This design was run with modified .lib files in place of the original ASAP7 PDK's. Gate delays, capacitances and power were changed (see the excerpt below), so these are not the results of the original ASAP7. The PDK's .lef, .gds and wire RC files are unchanged.

<file path="config.mk">
export PLATFORM = asap7
export DESIGN_NAME = fetch_unit
export DESIGN_NICKNAME = d
export VERILOG_FILES = /design/src/rtl/fetch_unit.sv
export SDC_FILE = /design/constraint.sdc
export NUM_CORES = 1
export LEC_CHECK = 0
export BUFFER_PORTS_ARGS = -buffer_cell BUFx3_ASAP7_75t_R
export CORE_ASPECT_RATIO = 1.2
export CORE_MARGIN = 1.5
export CORE_UTILIZATION = 45
export CORNER = WC
export DETAILED_ROUTE_END_ITERATION = 8
export PLACE_DENSITY_LB_ADDON = 0.2
export SYNTH_ARGS = -nofsm -noshare
export SYNTH_HDL_FRONTEND = slang
export SYNTH_SLANG_ARGS = --single-unit
export WC_NLDM_LIB_FILES = /design/modified/asap7sc7p5t_AO_RVT_SS_nldm_211120.lib /design/modified/asap7sc7p5t_INVBUF_RVT_SS_nldm_220122.lib /design/modified/asap7sc7p5t_OA_RVT_SS_nldm_211120.lib /design/modified/asap7sc7p5t_SIMPLE_RVT_SS_nldm_211120.lib /design/modified/asap7sc7p5t_SEQ_RVT_SS_nldm_220123.lib
</file>
<file path="constraint.sdc">
# times in ps, capacitances in fF
create_clock -name clk -period 1060 [get_ports clk]
set_input_delay 53 -clock clk [delete_from_list [all_inputs] [get_ports clk]]
set_output_delay 53 -clock clk [all_outputs]
set_load 1 [all_outputs]
</file>
<file path="src/rtl/fetch_unit.sv">
// Instruction-fetch front end: owns the PC, drives instruction memory,
// presents instr/pc_4 to execute and commits the returned next PC.
module fetch_unit #(
  parameter logic [31:0] RESET_PC = 32'h0000_3000
) (
  input  logic        clk,
  input  logic        rst,
  input  logic [31:0] pc_result,
  input  logic        stall,
  output logic        imem_req,
  output logic [31:0] imem_addr,
  input  logic        imem_valid,
  input  logic [31:0] imem_rdata,
  output logic [31:0] instr,
  output logic        instr_valid,
  output logic [31:0] pc,
  output logic [31:0] pc_4,
  output logic [31:0] fetch_count,
  output logic        misaligned
);

  typedef enum logic [2:0] {
    S_BOOT,
    S_FETCH,
    S_WAIT,
    S_ISSUE,
    S_FAULT
  } state_e;

  state_e      state_q, state_d;
  logic [31:0] pc_q, pc_d;
  logic [31:0] instr_q, instr_d;
  logic [31:0] cnt_q, cnt_d;
  logic        mis_q, mis_d;
  logic        take;
  logic        commit;
  logic        bad_tgt;

  assign take    = imem_valid &
                   ((state_q == S_FETCH) |
                    (state_q == S_WAIT));
  assign commit  = (state_q == S_ISSUE) & ~stall;
  assign bad_tgt = |pc_result[1:0];

  always_ff @(posedge clk) begin
    if (rst) begin
      state_q <= S_BOOT;
      pc_q    <= RESET_PC;
      instr_q <= '0;
      cnt_q   <= '0;
      mis_q   <= 1'b0;
    end else begin
      state_q <= state_d;
      pc_q    <= pc_d;
      instr_q <= instr_d;
      cnt_q   <= cnt_d;
      mis_q   <= mis_d;
    end
  end

  always_comb begin
    state_d = state_q;
    unique case (state_q)
      S_BOOT:  state_d = S_FETCH;
      S_FETCH: state_d = imem_valid ? S_ISSUE : S_WAIT;
      S_WAIT:  state_d = imem_valid ? S_ISSUE : S_WAIT;
      S_ISSUE: begin
        if (!stall) begin
          state_d = bad_tgt ? S_FAULT : S_FETCH;
        end
      end
      S_FAULT: state_d = S_FAULT;
      default: state_d = S_BOOT;
    endcase
  end

  // A misaligned target still retires the faulting fetch but keeps the PC.
  always_comb begin
    pc_d    = pc_q;
    instr_d = instr_q;
    cnt_d   = cnt_q;
    mis_d   = mis_q;
    if (take) begin
      instr_d = imem_rdata;
    end
    if (commit) begin
      cnt_d = cnt_q + 32'd1;
      if (bad_tgt) begin
        mis_d = 1'b1;
      end else begin
        pc_d = pc_result;
      end
    end
  end

  always_comb begin
    imem_req    = 1'b0;
    instr_valid = 1'b0;
    unique case (state_q)
      S_FETCH: imem_req    = 1'b1;
      S_WAIT:  imem_req    = 1'b1;
      S_ISSUE: instr_valid = 1'b1;
      default: begin
        imem_req    = 1'b0;
        instr_valid = 1'b0;
      end
    endcase
  end

  assign imem_addr   = pc_q;
  assign pc          = pc_q;
  assign pc_4        = pc_q + 32'd4;
  assign instr       = instr_q;
  assign fetch_count = cnt_q;
  assign misaligned  = mis_q;

endmodule

</file>
<file path="asap7_excerpts/config.mk">
# Excerpt of asap7/config.mk
# A value set with ?= is a default, which the design's own settings replace.
export DONT_USE_CELLS          = *x1p*_ASAP7* *xp*_ASAP7*
export DONT_USE_CELLS          += SDF* ICG*
export IO_PLACER_H             ?= M4
export IO_PLACER_V             ?= M5
export MIN_ROUTING_LAYER       ?= M2
export MIN_CLK_ROUTING_LAYER   ?= M4
export MAX_ROUTING_LAYER       ?= M7
</file>
<file path="asap7_excerpts/tech.lef">
# Excerpt of asap7/lef/asap7_tech_1x_201209.lef
LAYER M1
  TYPE ROUTING ;
  DIRECTION VERTICAL ;
  PITCH 0.036 ;
  WIDTH 0.018 ;
END M1
LAYER M2
  TYPE ROUTING ;
  DIRECTION HORIZONTAL ;
  WIDTH 0.018 ;
  PITCH 0.045 0.036 ;
END M2
LAYER M3
  TYPE ROUTING ;
  DIRECTION VERTICAL ;
  PITCH 0.036 ;
  WIDTH 0.018 ;
END M3
LAYER M4
  TYPE ROUTING ;
  DIRECTION HORIZONTAL ;
  PITCH 0.048 ;
  WIDTH 0.024 ;
END M4
LAYER M5
  TYPE ROUTING ;
  DIRECTION VERTICAL ;
  PITCH 0.048 ;
  WIDTH 0.024 ;
END M5
LAYER M6
  TYPE ROUTING ;
  DIRECTION HORIZONTAL ;
  PITCH 0.064 ;
  WIDTH 0.032 ;
END M6
LAYER M7
  TYPE ROUTING ;
  DIRECTION VERTICAL ;
  PITCH 0.064 ;
  WIDTH 0.032 ;
  TYPE ROUTING ;
  DIRECTION VERTICAL ;
END M7
# Excerpt of asap7/lef/asap7sc7p5t_28_R_1x_220121a.lef
SITE asap7sc7p5t
  CLASS CORE ;
  SIZE 0.054 BY 0.270 ;
END asap7sc7p5t
</file>
<file path="asap7_excerpts/setRC.tcl">
# Excerpt of asap7/setRC.tcl
# Resistance in kohm and capacitance in fF, per um of wire. Final timing uses extracted values instead.
set_layer_rc -layer M2 -resistance 4.62311E-02 -capacitance 1.84542E-01
set_layer_rc -layer M3 -resistance 3.63251E-02 -capacitance 1.53955E-01
set_layer_rc -layer M4 -resistance 2.03083E-02 -capacitance 1.89434E-01
set_layer_rc -layer M5 -resistance 1.93005E-02 -capacitance 1.71593E-01
set_layer_rc -layer M6 -resistance 1.18619E-02 -capacitance 1.76146E-01
set_layer_rc -layer M7 -resistance 1.25311E-02 -capacitance 1.47030E-01
set_wire_rc -signal -resistance 3.23151E-02 -capacitance 1.73323E-01
set_wire_rc -clock -resistance 5.13971E-02 -capacitance 1.44549E-01
</file>
<file path="asap7_excerpts/modified/cells.lib">
/* Modified .lib (not the original ASAP7 values) */
/* An excerpt, not the whole library; the values are the modified ones that the flow read. It holds,
   for a selection of cell families, the type with the most instances after synthesis of the first
   run. It also covers part of the worst setup path after layout of the first run. Some of that
   path's arcs have their delay table, with only the index points near the path's slews and loads.
   Of an arc's conditions, only those that set its delay on the path are kept. The other tables are
   samples, cut to their first index points. Units and nominal conditions, the same in each file,
   are given once. Other cells, attributes and tables are omitted. */
/* /design/modified/asap7sc7p5t_AO_RVT_SS_nldm_211120.lib (modified) */
library (asap7sc7p5t_AO_RVT_SS_nldm_211120) {
  delay_model : table_lookup;
  capacitive_load_unit (1,ff);
  leakage_power_unit : "1pW";
  time_unit : "1ps";
  voltage_unit : "1V";
  nom_voltage : 0.63;
  lu_table_template (delay_template_7x7_x1) {
    variable_1 : input_net_transition;
    variable_2 : total_output_net_capacitance;
  }
  cell (AO21x1_ASAP7_75t_R) {
    area : 0.08748;
    leakage_power () {
      value : 733.962;
    }
    pin (Y) {
      direction : output;
      function : "(A1 * A2) + (B)";
      timing () {
        related_pin : "A1";
        timing_sense : positive_unate;
        timing_type : combinational;
        cell_rise (delay_template_7x7_x1) {
          index_1 ("5, 10");
          index_2 ("0.72, 1.44, 2.88");
          values ( \
            "31.3989, 38.0804, 50.3903", \
            "33.0057, 39.6911, 51.9992" \
          );
        }
      }
    }
    pin (A1) {
      direction : input;
      capacitance : 0.524796;
    }
    pin (A2) {
      direction : input;
      capacitance : 0.538817;
    }
    pin (B) {
      direction : input;
      capacitance : 0.539724;
    }
  }
}
/* /design/modified/asap7sc7p5t_INVBUF_RVT_SS_nldm_220122.lib (modified) */
library (asap7sc7p5t_INVBUF_RVT_SS_nldm_211120) {
  lu_table_template (delay_template_7x7_x1) {
    variable_1 : input_net_transition;
    variable_2 : total_output_net_capacitance;
  }
  power_lut_template (power_template_7x7_x1) {
    variable_1 : input_transition_time;
    variable_2 : total_output_net_capacitance;
  }
  cell (BUFx2_ASAP7_75t_R) {
    area : 0.0729;
    leakage_power () {
      value : 1508.72;
    }
    pin (Y) {
      direction : output;
      function : "A";
      internal_power () {
        related_pin : "A";
        rise_power (power_template_7x7_x1) {
          index_1 ("5, 10");
          index_2 ("1.44, 2.88, 5.76");
          values ( \
            "0.127349, 0.133149, 0.137688", \
            "0.125588, 0.131194, 0.135782" \
          );
        }
      }
    }
    pin (A) {
      direction : input;
      capacitance : 0.43559;
    }
  }
  cell (BUFx3_ASAP7_75t_R) {
    area : 0.08748;
    pin (Y) {
      direction : output;
      function : "A";
      timing () {
        related_pin : "A";
        timing_sense : positive_unate;
        timing_type : combinational;
        cell_fall (delay_template_7x7_x1) {
          index_1 ("10, 20, 40");
          index_2 ("1.44, 2.88, 5.76");
          values ( \
            "21.1456, 23.8548, 28.367", \
            "24.0691, 26.781, 31.3043", \
            "29.6314, 32.3226, 36.863" \
          );
        }
      }
    }
    pin (A) {
      direction : input;
      capacitance : 0.505428;
    }
  }
  cell (INVx1_ASAP7_75t_R) {
    area : 0.04374;
    leakage_power () {
      value : 289.935;
    }
    pin (Y) {
      direction : output;
      function : "!A";
      timing () {
        related_pin : "A";
        timing_sense : negative_unate;
        timing_type : combinational;
        cell_rise (delay_template_7x7_x1) {
          index_1 ("5, 10");
          index_2 ("0.72, 1.44");
          values ( \
            "7.94882, 11.6986", \
            "9.3644, 13.1401" \
          );
        }
      }
    }
    pin (A) {
      direction : input;
      capacitance : 0.596129;
    }
  }
}
/* /design/modified/asap7sc7p5t_OA_RVT_SS_nldm_211120.lib (modified) */
library (asap7sc7p5t_OA_RVT_SS_nldm_211120) {
  lu_table_template (delay_template_7x7_x1) {
    variable_1 : input_net_transition;
    variable_2 : total_output_net_capacitance;
  }
  power_lut_template (power_template_7x7_x1) {
    variable_1 : input_transition_time;
    variable_2 : total_output_net_capacitance;
  }
  cell (OA211x2_ASAP7_75t_R) {
    area : 0.11664;
    leakage_power () {
      value : 1436.62;
    }
    pin (Y) {
      direction : output;
      function : "(A1 * B * C) + (A2 * B * C)";
      timing () {
        related_pin : "A1";
        timing_sense : positive_unate;
        timing_type : combinational;
        cell_rise (delay_template_7x7_x1) {
          index_1 ("5, 10");
          index_2 ("1.44, 2.88, 5.76");
          values ( \
            "37.8339, 44.3584, 55.2799", \
            "39.2214, 45.7299, 56.6646" \
          );
        }
      }
      internal_power () {
        related_pin : "C";
        when : "(!A1 * A2 * B)";
        rise_power (power_template_7x7_x1) {
          index_1 ("5, 10");
          index_2 ("1.44, 2.88, 5.76");
          values ( \
            "0.111037, 0.113947, 0.118084", \
            "0.110515, 0.113433, 0.117609" \
          );
        }
      }
    }
    pin (A1) {
      direction : input;
      capacitance : 0.601849;
    }
    pin (A2) {
      direction : input;
      capacitance : 0.640266;
    }
    pin (B) {
      direction : input;
      capacitance : 0.485373;
    }
    pin (C) {
      direction : input;
      capacitance : 0.498957;
    }
  }
}
/* /design/modified/asap7sc7p5t_SIMPLE_RVT_SS_nldm_211120.lib (modified) */
library (asap7sc7p5t_SIMPLE_RVT_SS_nldm_211120) {
  lu_table_template (delay_template_7x7_x1) {
    variable_1 : input_net_transition;
    variable_2 : total_output_net_capacitance;
  }
  cell (AND3x1_ASAP7_75t_R) {
    area : 0.08748;
    leakage_power () {
      value : 799.134;
    }
    pin (Y) {
      direction : output;
      function : "(A * B * C)";
      timing () {
        related_pin : "A";
        timing_sense : positive_unate;
        timing_type : combinational;
        cell_rise (delay_template_7x7_x1) {
          index_1 ("5, 10");
          index_2 ("0.72, 1.44");
          values ( \
            "32.363, 38.2503", \
            "33.5846, 39.4372" \
          );
        }
      }
    }
    pin (A) {
      direction : input;
      capacitance : 0.630968;
    }
    pin (B) {
      direction : input;
      capacitance : 0.587803;
    }
    pin (C) {
      direction : input;
      capacitance : 0.586894;
    }
  }
  cell (NAND2x1_ASAP7_75t_R) {
    area : 0.08748;
    leakage_power () {
      value : 836.318;
    }
    pin (Y) {
      direction : output;
      function : "(!A) + (!B)";
      timing () {
        related_pin : "A";
        timing_sense : negative_unate;
        timing_type : combinational;
        cell_rise (delay_template_7x7_x1) {
          index_1 ("5, 10");
          index_2 ("0.72, 1.44, 2.88");
          values ( \
            "15.3981, 20.2807, 29.84", \
            "17.0895, 22.0139, 31.613" \
          );
        }
      }
    }
    pin (A) {
      direction : input;
      capacitance : 1.08213;
    }
    pin (B) {
      direction : input;
      capacitance : 1.0816;
    }
  }
  cell (NOR2x1_ASAP7_75t_R) {
    area : 0.08748;
    leakage_power () {
      value : 919.72;
    }
    pin (Y) {
      direction : output;
      function : "(!A * !B)";
      timing () {
        related_pin : "A";
        timing_sense : negative_unate;
        timing_type : combinational;
        cell_rise (delay_template_7x7_x1) {
          index_1 ("80, 160, 320");
          index_2 ("2.88, 5.76");
          values ( \
            "51.1393, 73.9422", \
            "63.1109, 91.3316", \
            "76.9493, 113.592" \
          );
        }
      }
    }
    pin (A) {
      direction : input;
      capacitance : 1.23167;
    }
    pin (B) {
      direction : input;
      capacitance : 1.25191;
    }
  }
  cell (OR3x1_ASAP7_75t_R) {
    area : 0.08748;
    leakage_power () {
      value : 480.696;
    }
    pin (Y) {
      direction : output;
      function : "(A) + (B) + (C)";
      timing () {
        related_pin : "B";
        timing_sense : positive_unate;
        timing_type : combinational;
        cell_fall (delay_template_7x7_x1) {
          index_1 ("20, 40, 80, 160");
          index_2 ("5.76, 11.52");
          values ( \
            "86.2706, 118.891", \
            "91.2238, 123.827", \
            "100.539, 133.244", \
            "114.071, 147.413" \
          );
        }
      }
    }
    pin (A) {
      direction : input;
      capacitance : 0.477786;
    }
    pin (B) {
      direction : input;
      capacitance : 0.444486;
    }
    pin (C) {
      direction : input;
      capacitance : 0.444939;
    }
  }
  cell (OR5x1_ASAP7_75t_R) {
    area : 0.11664;
    pin (Y) {
      direction : output;
      function : "(A) + (B) + (C) + (D) + (E)";
      timing () {
        related_pin : "C";
        timing_sense : positive_unate;
        timing_type : combinational;
        cell_fall (delay_template_7x7_x1) {
          index_1 ("20, 40, 80, 160");
          index_2 ("2.88, 5.76");
          values ( \
            "100.737, 121.395", \
            "104.629, 125.222", \
            "112.072, 132.615", \
            "123.53, 144.607" \
          );
        }
      }
    }
    pin (A) {
      direction : input;
      capacitance : 0.42026;
    }
    pin (B) {
      direction : input;
      capacitance : 0.378223;
    }
    pin (C) {
      direction : input;
      capacitance : 0.376879;
    }
    pin (D) {
      direction : input;
      capacitance : 0.377992;
    }
    pin (E) {
      direction : input;
      capacitance : 0.410353;
    }
  }
  cell (XNOR2x2_ASAP7_75t_R) {
    area : 0.16038;
    leakage_power () {
      value : 1738.38;
    }
    pin (Y) {
      direction : output;
      function : "(A * B) + (!A * !B)";
      timing () {
        related_pin : "B";
        timing_sense : negative_unate;
        timing_type : combinational;
        when : "!A";
        cell_fall (delay_template_7x7_x1) {
          index_1 ("40, 80, 160, 320");
          index_2 ("1.44, 2.88, 5.76");
          values ( \
            "92.0481, 100.459, 114.012", \
            "103.639, 112.002, 125.552", \
            "121.174, 129.541, 143.041", \
            "146.455, 154.805, 168.377" \
          );
        }
      }
    }
    pin (A) {
      direction : input;
      capacitance : 0.784906;
    }
    pin (B) {
      direction : input;
      capacitance : 0.747148;
    }
  }
}
/* /design/modified/asap7sc7p5t_SEQ_RVT_SS_nldm_220123.lib (modified) */
library (asap7sc7p5t_SEQ_RVT_SS_nldm_220123) {
  lu_table_template (delay_template_7x7) {
    variable_1 : input_net_transition;
    variable_2 : total_output_net_capacitance;
  }
  power_lut_template (passive_power_template_7x1) {
    variable_1 : input_transition_time;
  }
  cell (DFFHQNx1_ASAP7_75t_R) {
    area : 0.2916;
    leakage_power () {
      value : 2235.25;
    }
    pin (QN) {
      direction : output;
      function : "IQN";
      timing () {
        related_pin : "CLK";
        timing_sense : non_unate;
        timing_type : rising_edge;
        cell_fall (delay_template_7x7) {
          index_1 ("40, 80");
          index_2 ("2.88, 5.76, 11.52");
          values ( \
            "98.4874, 116.781, 146.728", \
            "108.687, 126.979, 156.937" \
          );
        }
      }
    }
    pin (CLK) {
      direction : input;
      capacitance : 0.56723;
      internal_power () {
        when : "(!D * !QN)";
        fall_power (passive_power_template_7x1) {
          index_1 ("5, 10, 20");
          values ( \
            "0.437763, 0.435723, 0.431749" \
          );
        }
      }
    }
    pin (D) {
      direction : input;
      capacitance : 0.666402;
    }
    ff (IQN,IQNN) {
      clocked_on : "CLK";
      next_state : "!D";
    }
  }
}
</file>
(results with the modified .lib)
---- Word level (Yosys, flattened, before mapping) ----
Index checks and enable logic that the tools add are counted.
storage, ports and cells
  register bits ........................... 100
  input port bits ......................... 68
  output and inout port bits .............. 163
  logic and storage cells ................. 28
operators by class
  add/subtract/negate cells ............... 2
  equality and inequality tests ........... 5
  muxes and demuxes ....................... 6
  bitwise logic cells ..................... 5
  reductions and logical operators ........ 5
operator list
  cell                                            count
  adder 32 x 1 -> 32 bit (second input constant)  1
  adder 32 x 3 -> 32 bit (second input constant)  1
  one-hot mux 3 bit (4 select lines)              1
  == test 3 x 2 -> 1 bit (second input constant)  2
  2-to-1 mux 3 bit                                2
  AND reduction 2 bit                             2
  OR reduction 2 bit                              2
  == test 3 x 1 -> 1 bit (second input constant)  1
  == test 3 bit (second input constant)           1
  logical NOT 3 bit                               1
  2-to-1 mux 1 bit                                3
  bitwise AND 1 bit                               2
  inequality test 2 bit (second input constant)   1
  inverter 1 bit                                  2
  OR 1 bit                                        1

---- Logic depth before layout (Yosys ltp) ----
Gate-level depths: netlist of the first run.
  depth in word-level cells ............... 4
  mapped depth ............................ 8
  mapped depth without buffers ............ 5

---- Worst setup path before layout of the first run ----
Ideal clock, no wire load.
  path kind ............................... register to output
  start point ............................. reg pc_q[2] (netlist: imem_addr[2])
  end point ............................... out pc_4[22]
  arrival ................................. 543.4 ps
  data required time ...................... 1007.0 ps
  slack ................................... 463.6 ps
  stages on the path, launching flop included .. 8
  buffers on the path ..................... 2
  path through ............................ DFFHQNx1 OR5x1 OR5x1 BUFx3 OR3x1 BUFx3 NOR2x1 XNOR2x2
on the way
  cells in the longest elaborated chain, start to end .. 1
RTL lines
  item                      RTL line  RTL
  start: declaration        31        logic [31:0] pc_q, pc_d;
  start signal: assignment  54        pc_q <= pc_d;
  adder 32 x 3 -> 32 bit    112       assign pc_4 = pc_q + 32'd4;
  end: declaration          17        output logic [31:0] pc_4,
No other way between the ends.

---- Worst setup path in the final report of the first run ----
Ends and elaborated chain as after synthesis.

---- Cells and area after synthesis of the first run, for the excerpt's cell types ----
cells by type
  cell              count  area (um^2)
  DFFHQNx1          100    29.160
  INVx1             100    4.374
  BUFx2             85     6.196
  OA211x2           61     7.115
  AO21x1            39     3.412
  NAND2x1           38     3.324
  OR3x1             36     3.149
  AND3x1            25     2.187
  XNOR2x2           21     3.368
  OR5x1             13     1.516
  NOR2x1            11     0.962
  BUFx3             2      0.175
  other types (13)  95     10.979
  total             626    75.918

---- Slew, load and delay along the final worst setup path of the first run ----
Extracted parasitics: loads include the wires, and delays are computed at the effective capacitance, not at the whole load.
launch
  path kind ............................... register to output
  clock arrival at the launching flip-flop .. 77.8 ps
arc by arc
  cell      arc      edge in and out  input wire delay (ps)  input slew (ps)  load (fF)  cell delay (ps)  arrival at the output (ps)
  DFFHQNx1  CLK->QN  rise->fall       0.0                    42.9             4.21       107.4            185.3
  OR5x1     A->Y     fall->fall       0.4                    67.1             3.59       107.4            293.1
  OR5x1     C->Y     fall->fall       0.4                    65.9             4.49       120.7            414.2
  OR3x1     B->Y     fall->fall       0.6                    77.7             10.33      125.0            539.8
  NOR2x1    A->Y     fall->rise       0.9                    136.1            3.25       62.9             603.5
  XNOR2x2   B->Y     rise->fall       0.1                    83.4             0.60       99.5             703.1
  BUFx3     A->Y     fall->fall       0.0                    24.2             1.42       25.2             728.3
end of the path
  arrival ................................. 728.5 ps
  data required time ...................... 1007.0 ps
  slack ................................... 278.5 ps

(results with the modified .lib)
==> results of run 1 <==
[layer usage]
metal | track usage, % | vias up
M1 | - | 2353
M2 | 18.4 | 3013
M3 | 16.5 | 398
M4 | 3.00 | 147
M5 | 4.57 | 0
M6 | 0 | 0
M7 | 0 | -
[final timing paths]
path | endpoint | cells past startpoint | startpoint | slack, ps
worst max-delay path | pc_4[22] | 6 | imem_addr[2] | 278
worst min-delay path | instr[22] | 2 | imem_rdata[22] | 9
worst max register to register | fetch_count[31] | 5 | state_q[1] | 491
worst min register to register | misaligned | 1 | misaligned | 84
[area by class of cell]
cell class	count	area [um2]
clock buffers	9	0.919
clock inverters	7	1.20
fillers	871	70.9
inverters	100	4.40
multi-input cells	339	36.0
flip-flops and latches	100	29.2
well taps	104	3.03
repair buffers	234	20.5
[report_power, final]
| part | switching [mW] | total, mW | leakage, nW | internal [mW] |
|---|---|---|---|---|
| Sequential | 0.00601 | 0.114 | 185 | 0.108 |
| Clock | 0.0383 | 0.0538 | 17.9 | 0.0155 |
| Combinational | 0.0422 | 0.0911 | 839 | 0.0481 |
[placed cells by master, fill, tap and decap left out, types with 5 or more instances in the layout]
master    instances
XNOR2x2          21
OAI21x1          14
OA211x2          61
AND2x2           17
OR4x1            25
INVx1            99
DFFHQNx1        100
AND3x1           25
NAND2x1          38
AO21x1           39
OR5x1            13
NOR3x1            5
OR2x2            13
XNOR2x1           5
OR3x1            36
BUFx4             9
NOR2x1           11
BUFx3           233
[what timing repair did]
item,CTS,global route
gates resized for setup,0,0
endpoints found under the hold margin,3,0
hold buffers,1,0
[state kept, by name (all words and copies together) (netlist names)]
signal	cells
imem_addr	32
instr	32
misaligned	1
state_q	3
fetch_count	32
[metrics by stage]
step	hold WS [ps]	setup slack [ps]
after floorplan	80.6	464
after global placement	83.9	379
after detailed placement	85.8	373
after CTS	9.13	277
after global routing	2.48	252
final	8.57	278
[logic make-up after synthesis]
logic type | count (synthesis) | share of synthesized area, %
AOI/OAI and AO/OA | 128 | 18.9
and+or+nand+nor | 183 | 22.5
xor gates and xnor gates | 28 | 6.01
buffers and inverters | 187 | 14.2
DFF | 100 | 38.4
==> results.ini, run 1 <==
[worst_setup_path]
timing.critical_path.mode_cell=OR5x1
start_kind=flip-flop
cp-end-kind=output port
cp.required_ps=1007
crit_buf_inv=1
arrival_ps=729
slowest_delay_ps=125
crit_type=reg2out
path_cells=OR5x1, OR5x1, OR3x1, NOR2x1, XNOR2x2, BUFx3
cp_slowest_cell=OR3x1
path_max_fanout=13
crit_family=simple AND/OR/NAND/NOR gates

[logic_synthesis]
synth_top_area_share_pct=38.4
async_flop_share_pct=0
ys_ff_latch=100
synth_flop_cell=DFFHQNx1
synth_commonest_cells=DFFHQNx1, INVx1, BUFx2
synth_top_area_cell=DFFHQNx1
synth_area_leaders=DFFHQNx1, OA211x2, BUFx2
synth_area_um2=75.9
syn_inst=626
synth_warnings=1
postSynthAreaPerCell_um2=0.121
yosysSeqAreaShare_pct=38.4
post_synth_num_cell_types=25
synth_fp_nets=694

[floorplan]
rows=52
die_h_um=17.2
ios=231
start_util_pct=45.7
die_area_um2=256
die_w_um=14.9
core_area_um2=166

[power]
p_per_area_nw_per_um2=2720
p_leak_nw=1040
vdd_drop_max_mv=0.986
total_power_mw=0.259

[drt]
drc_errors=0
ant_nets=0
wl_m3_um=857
drtPass1Iterations=4
m4_wirelength_um=163
drt-total-wl_um=1850
routedWlPerCell_um=2.07
vias=5911
top_layer=M5
viasPerCell=6.62
first_iter_violations=114
m2_length_um=683

[sta]
finalCriticalPeriod_ps=782
finalMaxSlewViolations=0
hold_violations=0
tightest_slew_ps=250
slew_headroom_pct=22.0
max_freq_ghz=1.28
setup_tns_ps=0
rsz0062_at_grt=false
finClkSkew_ps=9.51
setup_viol=0
timing.final.crit_share_pct=73.7

[placement]
dpl_cell_area_um2=93.0
io_buffers=230
gp_congestion=0.557
dp_hpwl_um=1450
dp.cells=876

[global_routing]
grt_max_degree=63
grt_first_pass_wirelength_um=2910
grt_overflow=0
grtUsageTotal_pct=8.64
grt_pass1_vias=5687

[cells_and_area]
final_area_um2=95.2
num-nets-final=852
post-route-util_pct=57.3
antenna_cells=0
area_growth_pct=25.4
drive_gt1_share_pct=47.3
final_cells=893

[cts]
post-cts-setup-buffer-count=0
h-tree-depth=3
cts_buffers=9
clkTransAtPathRegs_ps=49
cts.path.max_buffers=2
cts_tree=built
root_buffer=BUFx4
clkLatencyLatePin_ps=81
cts_sinks=100

[status]
outcome=completed

[worst_hold_path]
hold_class=in2reg

[flow_run]
drv_cap=0

No activity file was read; power rests on OpenSTA's default activity.
==> run 2, diff against run 1 <==
clock period = 723 ps   (was 1060 ps; I/O delays follow)
(results with the modified .lib)
==> run 2 against run 1 <==
  * Worst hold slack gained 8.5 ps
  * Sequential share of layout area shrank 1.5 points
  * Register-to-register slack lost 340 ps
  * Critical path depth is the same
  * Flip-flop and latch count is the same
  * Global-route usage grew 0.33 points
  * Via count grew 6.2%
  * Clock power grew 35%
  * First-iteration DRC count grew 46%
  * Core utilization grew 2.9 points
  * Total power grew 46%
  * Count of clock-buffer cells in the layout is the same
  * Largest power group unchanged
  * Highest routed layer unchanged
==> results.ini, run 2 (same netlist as run 1, synthesis figures left out) <==
[cts]
cts_buffers=9  ; unchanged
h-tree-depth=3  ; unchanged
cts.path.max_buffers=2  ; unchanged
clkTransAtPathRegs_ps=43  ; -6 ps
cts_tree=built
clkLatencyLatePin_ps=76  ; -6 ps
cts_sinks=100  ; unchanged
root_buffer=BUFx4

[drt]
viasPerCell=6.53  ; -1.3%
wl_m3_um=900  ; +5.0%
ant_nets=0  ; unchanged
drt-total-wl_um=1930  ; +4.0%
vias=6279  ; +6.2%
m4_wirelength_um=195  ; +20%
first_iter_violations=166  ; +46%
routedWlPerCell_um=2.00  ; -3.4%
drtPass1Iterations=2  ; -2
m2_length_um=690  ; +1.0%
top_layer=M5
drc_errors=0  ; unchanged

[floorplan]
die_w_um=14.9  ; unchanged
core_area_um2=166  ; unchanged
start_util_pct=45.7  ; unchanged
die_h_um=17.2  ; unchanged
die_area_um2=256  ; unchanged
rows=52  ; unchanged
ios=231  ; unchanged

[placement]
dp_hpwl_um=1470  ; +1.4%
io_buffers=230  ; unchanged
gp_congestion=0.553  ; -0.74%
place_worst_setup_slack_ps=80.4  ; -292 ps

[worst_setup_path]
crit_buf_inv=1  ; unchanged
arrival_ps=661  ; -67 ps
path_cells=OR5x1, OR5x1, OR3x2, OR5x1, XNOR2x1, BUFx3
worst-path-stages=6  ; unchanged
cp_slowest_cell=DFFHQNx1
cp.required_ps=687  ; -320 ps
rr_worst_depth=5  ; unchanged
timing.critical_path.mode_cell=OR5x1
cp-end-kind=output port
crit_type=reg2out
slowest_delay_ps=108  ; -17 ps
start_kind=flip-flop
crit_family=simple AND/OR/NAND/NOR gates
path_max_fanout=13  ; unchanged

[sta]
timing.final.crit_share_pct=96.4
setup_tns_ps=0  ; unchanged
setup_viol=0  ; unchanged
finClkSkew_ps=6.37  ; -3.14 ps
setup_slack_ps=25.7  ; -253 ps
max_freq_ghz=1.43
finalCriticalPeriod_ps=697
rsz0062_at_grt=false
hold_violations=0  ; unchanged
slew_headroom_pct=36.2  ; +14 points
whs_ps=17.1  ; +8.52 ps
finalMaxSlewViolations=0  ; unchanged
tightest_slew_ps=204  ; -45.7 ps

[worst_hold_path]
holdPathStages=3  ; +1
hold_class=in2reg

[power]
p_per_area_nw_per_um2=3780  ; +39%
vdd_drop_max_mv=1.47  ; +49%
total_power_mw=0.378  ; +46%
p_leak_nw=1100  ; +5.6%

[cells_and_area]
area_growth_pct=31.6
fill_cells=868  ; -0.34%
layout_common_cells=BUFx3, DFFHQNx1, INVx1, BUFx2, OA211x2
final_common_cell=BUFx3
num-nets-final=920  ; +8.0%
antenna_cells=0  ; unchanged
drive_gt1_share_pct=51.6  ; +4.3 points

[global_routing]
grtUsageTotal_pct=8.97  ; +0.33 points
grt_max_degree=53  ; -16%
grt_first_pass_wirelength_um=3050  ; +4.7%
grt_overflow=0  ; unchanged
grt_pass1_vias=6106  ; +7.4%

[flow_run]
drv_cap=0  ; unchanged

[status]
outcome=completed

-- run 2: final timing paths --
kind | endpoint | from | slack (ps)
min | instr[9] | imem_rdata[9] | 17
min reg2reg | misaligned | misaligned | 84
max reg2reg | fetch_count[31] | state_q[1] | 153
max | pc_4[25] | imem_addr[2] | 26
-- run 2: per-stage QoR --
stage | util (%) | cell area, um2 | std cells
2_1_floorplan | - | 75.9 | 626
3_3_place_gp | 56.2 | 93.3 | 879
3_5_place_dp | 56.2 | 93.3 | 879
4_1_cts | 59.9 | 99.5 | 956
5_1_grt | 60.2 | 99.9 | 961
6_report | 60.2 | 99.9 | 961
-- run 2: layer usage --
metal | vias to the layer above | GRT usage [%]
M7 | - | 0
M6 | 0 | 0
M5 | 0 | 4.51
M4 | 143 | 3.28
M3 | 439 | 17.5
M2 | 3206 | 18.7
M1 | 2491 | -
-- run 2: layout make-up --
class | instances | area (um2) | area share, %
clock inverters | 7 | 0.802 | 0.803
inverters | 100 | 4.40 | 4.41
repair buffers | 302 | 25.6 | 25.6
well taps | 104 | 3.03 | 3.04
multi-input cells | 339 | 36.0 | 36.1
clock buffers | 9 | 0.919 | 0.919
flip-flops and latches | 100 | 29.2 | 29.2
-- run 2: worst reg2reg max path, delay by kind of cell (launching register included) --
kind          cells  stage delay (ps)
flops             1              112
simple gates      5              457
-- run 2: where the power goes --
group | total, mW | leakage [nW] | internal, mW | switching (mW)
clock network | 0.0724 | 15.7 | 0.0205 | 0.0519
registers | 0.167 | 185 | 0.158 | 0.00882
logic | 0.138 | 900 | 0.0736 | 0.0637
-- run 2: what timing repair did --
| item | CTS | global route |
|---|---|---|
| pin swaps | 0 | 2 |
| hold buffers | 61 | 1 |
| setup endpoints to repair | 3 | 3 |
| gates resized for setup | 1 | 0 |
| setup buffers | 0 | 4 |
| hold endpoints to repair | 64 | 2 |
==> run 3, diff against run 2 <==
CORE_MARGIN = unset   (was 1.5)
(results with the modified .lib)
==> run 3 against run 2 <==
  * Flip-flop and latch count unchanged
  * Sequential share of layout area down 0.14 points
  * Highest routed layer unchanged
  * Critical endpoint unchanged
  * Wire length down 7.4%
  * Critical path type unchanged
  * Largest power group unchanged
==> results.ini, run 3 (same netlist as run 1, synthesis figures left out) <==
[drt]
ant_nets=0  ; unchanged
vias=6209  ; -1.1%
routedWlPerCell_um=1.85  ; -7.6%
viasPerCell=6.45  ; -1.3%
first_iter_violations=112  ; -33%
drtPass1Iterations=4  ; +2
drt-total-wl_um=1780  ; -7.4%
drc_errors=0  ; unchanged

[sta]
max_freq_ghz=1.43  ; -0.22%
finClkSkew_ps=6.62  ; +0.249 ps
whs_ps=16.0  ; -1.10 ps
rsz0062_at_grt=false
hold_violations=0  ; unchanged
timing.final.crit_share_pct=96.7  ; +0.22 points
finalMaxSlewViolations=0  ; unchanged
finalCriticalPeriod_ps=699  ; +1.57 ps
slew_headroom_pct=17.1  ; -19 points
setup_viol=0  ; unchanged
setup_slack_ps=24.1  ; -1.57 ps
tightest_slew_ps=265  ; +61.3 ps
setup_tns_ps=0  ; unchanged

[cells_and_area]
fill_cells=860  ; -0.92%
antenna_cells=0  ; unchanged
final_area_um2=100  ; +0.50%
area_growth_pct=32.3
layout_common_cells=BUFx3, DFFHQNx1, INVx1, BUFx2, OA211x2
num-nets-final=922  ; +0.22%
drive_gt1_share_pct=51.7  ; +0.11 points
final_common_cell=BUFx3

[cts]
cts_buffers=9  ; unchanged
clkTransAtPathRegs_ps=41  ; -2 ps
cts_sinks=100  ; unchanged
clkLatencyLatePin_ps=78  ; +2 ps
h-tree-depth=3  ; unchanged
cts_tree=built
root_buffer=BUFx4
cts.path.max_buffers=2  ; unchanged

[placement]
dp_hpwl_um=1340  ; -8.8%
io_buffers=230  ; unchanged
place_worst_setup_slack_ps=79.0  ; -1.34 ps
dpl_cell_area_um2=93.3  ; unchanged
gp_congestion=0.547  ; -1.1%

[status]
outcome=completed

[worst_hold_path]
worstHoldStart=rst
holdPathStages=4  ; +1
hold_class=in2reg
hold_path_end=fetch_count[30]

[floorplan]
core_area_um2=166  ; unchanged
ios=231  ; unchanged
die_area_um2=225  ; -12%
die_h_um=16.2  ; -5.8%
rows=52  ; unchanged
start_util_pct=45.7  ; unchanged
die_w_um=13.9  ; -6.7%

[global_routing]
grt_pass1_vias=6127  ; +0.34%
grt_overflow=0  ; unchanged
global_route.usage.m3_pct=20.1  ; +2.6 points
gr-max-usage-layer=M3
grtUsageTotal_pct=9.47  ; +0.49 points
m2_usage_pct=19.1  ; +0.45 points
use_m4_pct=3.04  ; -0.24 points
grt_first_pass_wirelength_um=2820  ; -7.6%
grt_max_degree=95  ; +79%

[power]
p_leak_nw=1110  ; +1.1%
vdd_drop_max_mv=1.61  ; +9.1%
total_power_mw=0.378  ; +0.14%
p_per_area_nw_per_um2=3770  ; -0.36%

[worst_setup_path]
slowest_delay_ps=113  ; +4 ps
timing.critical_path.mode_cell=OR5x1
path_cells=OR5x1, OR5x1, OR3x2, BUFx6f, OR5x1, XNOR2x1, BUFx3
crit_buf_inv=2  ; +1
cp.required_ps=687  ; about the same
crit_type=reg2out
rrSetupSlack_ps=152  ; about the same
start_kind=flip-flop
arrival_ps=663  ; +2 ps
rr_worst_depth=5  ; unchanged
cp-end-kind=output port
cp_slowest_cell=OR5x1
r2r_end=fetch_count[31]
crit_family=simple AND/OR/NAND/NOR gates
timing.rr.start=state_q[1]
path_max_fanout=13  ; unchanged

[flow_run]
drv_cap=0  ; unchanged

## run 3: changes by cell type in the layout (fill, tap and decap cells not counted), sizes merged
cell / before / now
CKINVDC: 1 / 0
INV: 106 / 107
BUF: 311 / 313
## run 3: area by class of cell
| class | instances | area, um2 | area share, % |
|---|---|---|---|
| clock inverters | 7 | 0.612 | 0.610 |
| clock buffers | 9 | 0.919 | 0.915 |
| inverters | 100 | 4.40 | 4.39 |
| flip-flops and latches | 100 | 29.2 | 29.0 |
| multi-input cells | 339 | 36.0 | 35.9 |
| well taps | 104 | 3.03 | 3.02 |
| repair buffers | 304 | 26.3 | 26.2 |
## run 3: per-layer routing
| metal | vias to the layer above | wire length, um |
|---|---|---|
| M5 | 0 | 121 |
| M2 | 3199 | 637 |
| M4 | 139 | 153 |
| M7 | - | 0 |
| M3 | 376 | 870 |
| M6 | 0 | 0 |
| M1 | 2495 | - |
## run 3: worst min-delay path: cells and delay by family
kind / cells / cell delay, ps
AOI/OAI and AO/OA: 1 / 19
buffers and inverters: 3 / 59
## run 3: what timing repair did
action | CTS | global route
hold buffers | 63 | 0
setup endpoints to repair | 3 | 3
setup buffers | 0 | 3
hold endpoints to repair | 66 | 0
resized for setup | 1 | 0
pin swaps | 0 | 1
## run 3: metrics by stage
step	utilization, %	std cells
after floorplan	-	626
after global placement	56.2	879
after detailed placement	56.2	879
after CTS	59.9	958
after global routing	60.5	963
final	60.5	963
## run 3: power breakdown
| part | internal (mW) | total [mW] | switching [mW] |
|---|---|---|---|
| Combinational | 0.0749 | 0.139 | 0.0633 |
| Sequential | 0.158 | 0.167 | 0.00889 |
| Clock | 0.0207 | 0.0720 | 0.0513 |
| Total | 0.254 | 0.378 | 0.123 |
## run 3: how the worst max path moves through the flow
stage	start	to	slack (ps)	depth (start not counted)
floorplan	imem_addr[2]	pc_4[22]	143	7
global placement	imem_addr[2]	pc_4[25]	88	6
detailed placement	imem_addr[2]	pc_4[25]	79	6
CTS	imem_addr[2]	pc_4[25]	6	6
global route	imem_addr[3]	pc_4[25]	6	7
finish	imem_addr[3]	pc_4[25]	24	7
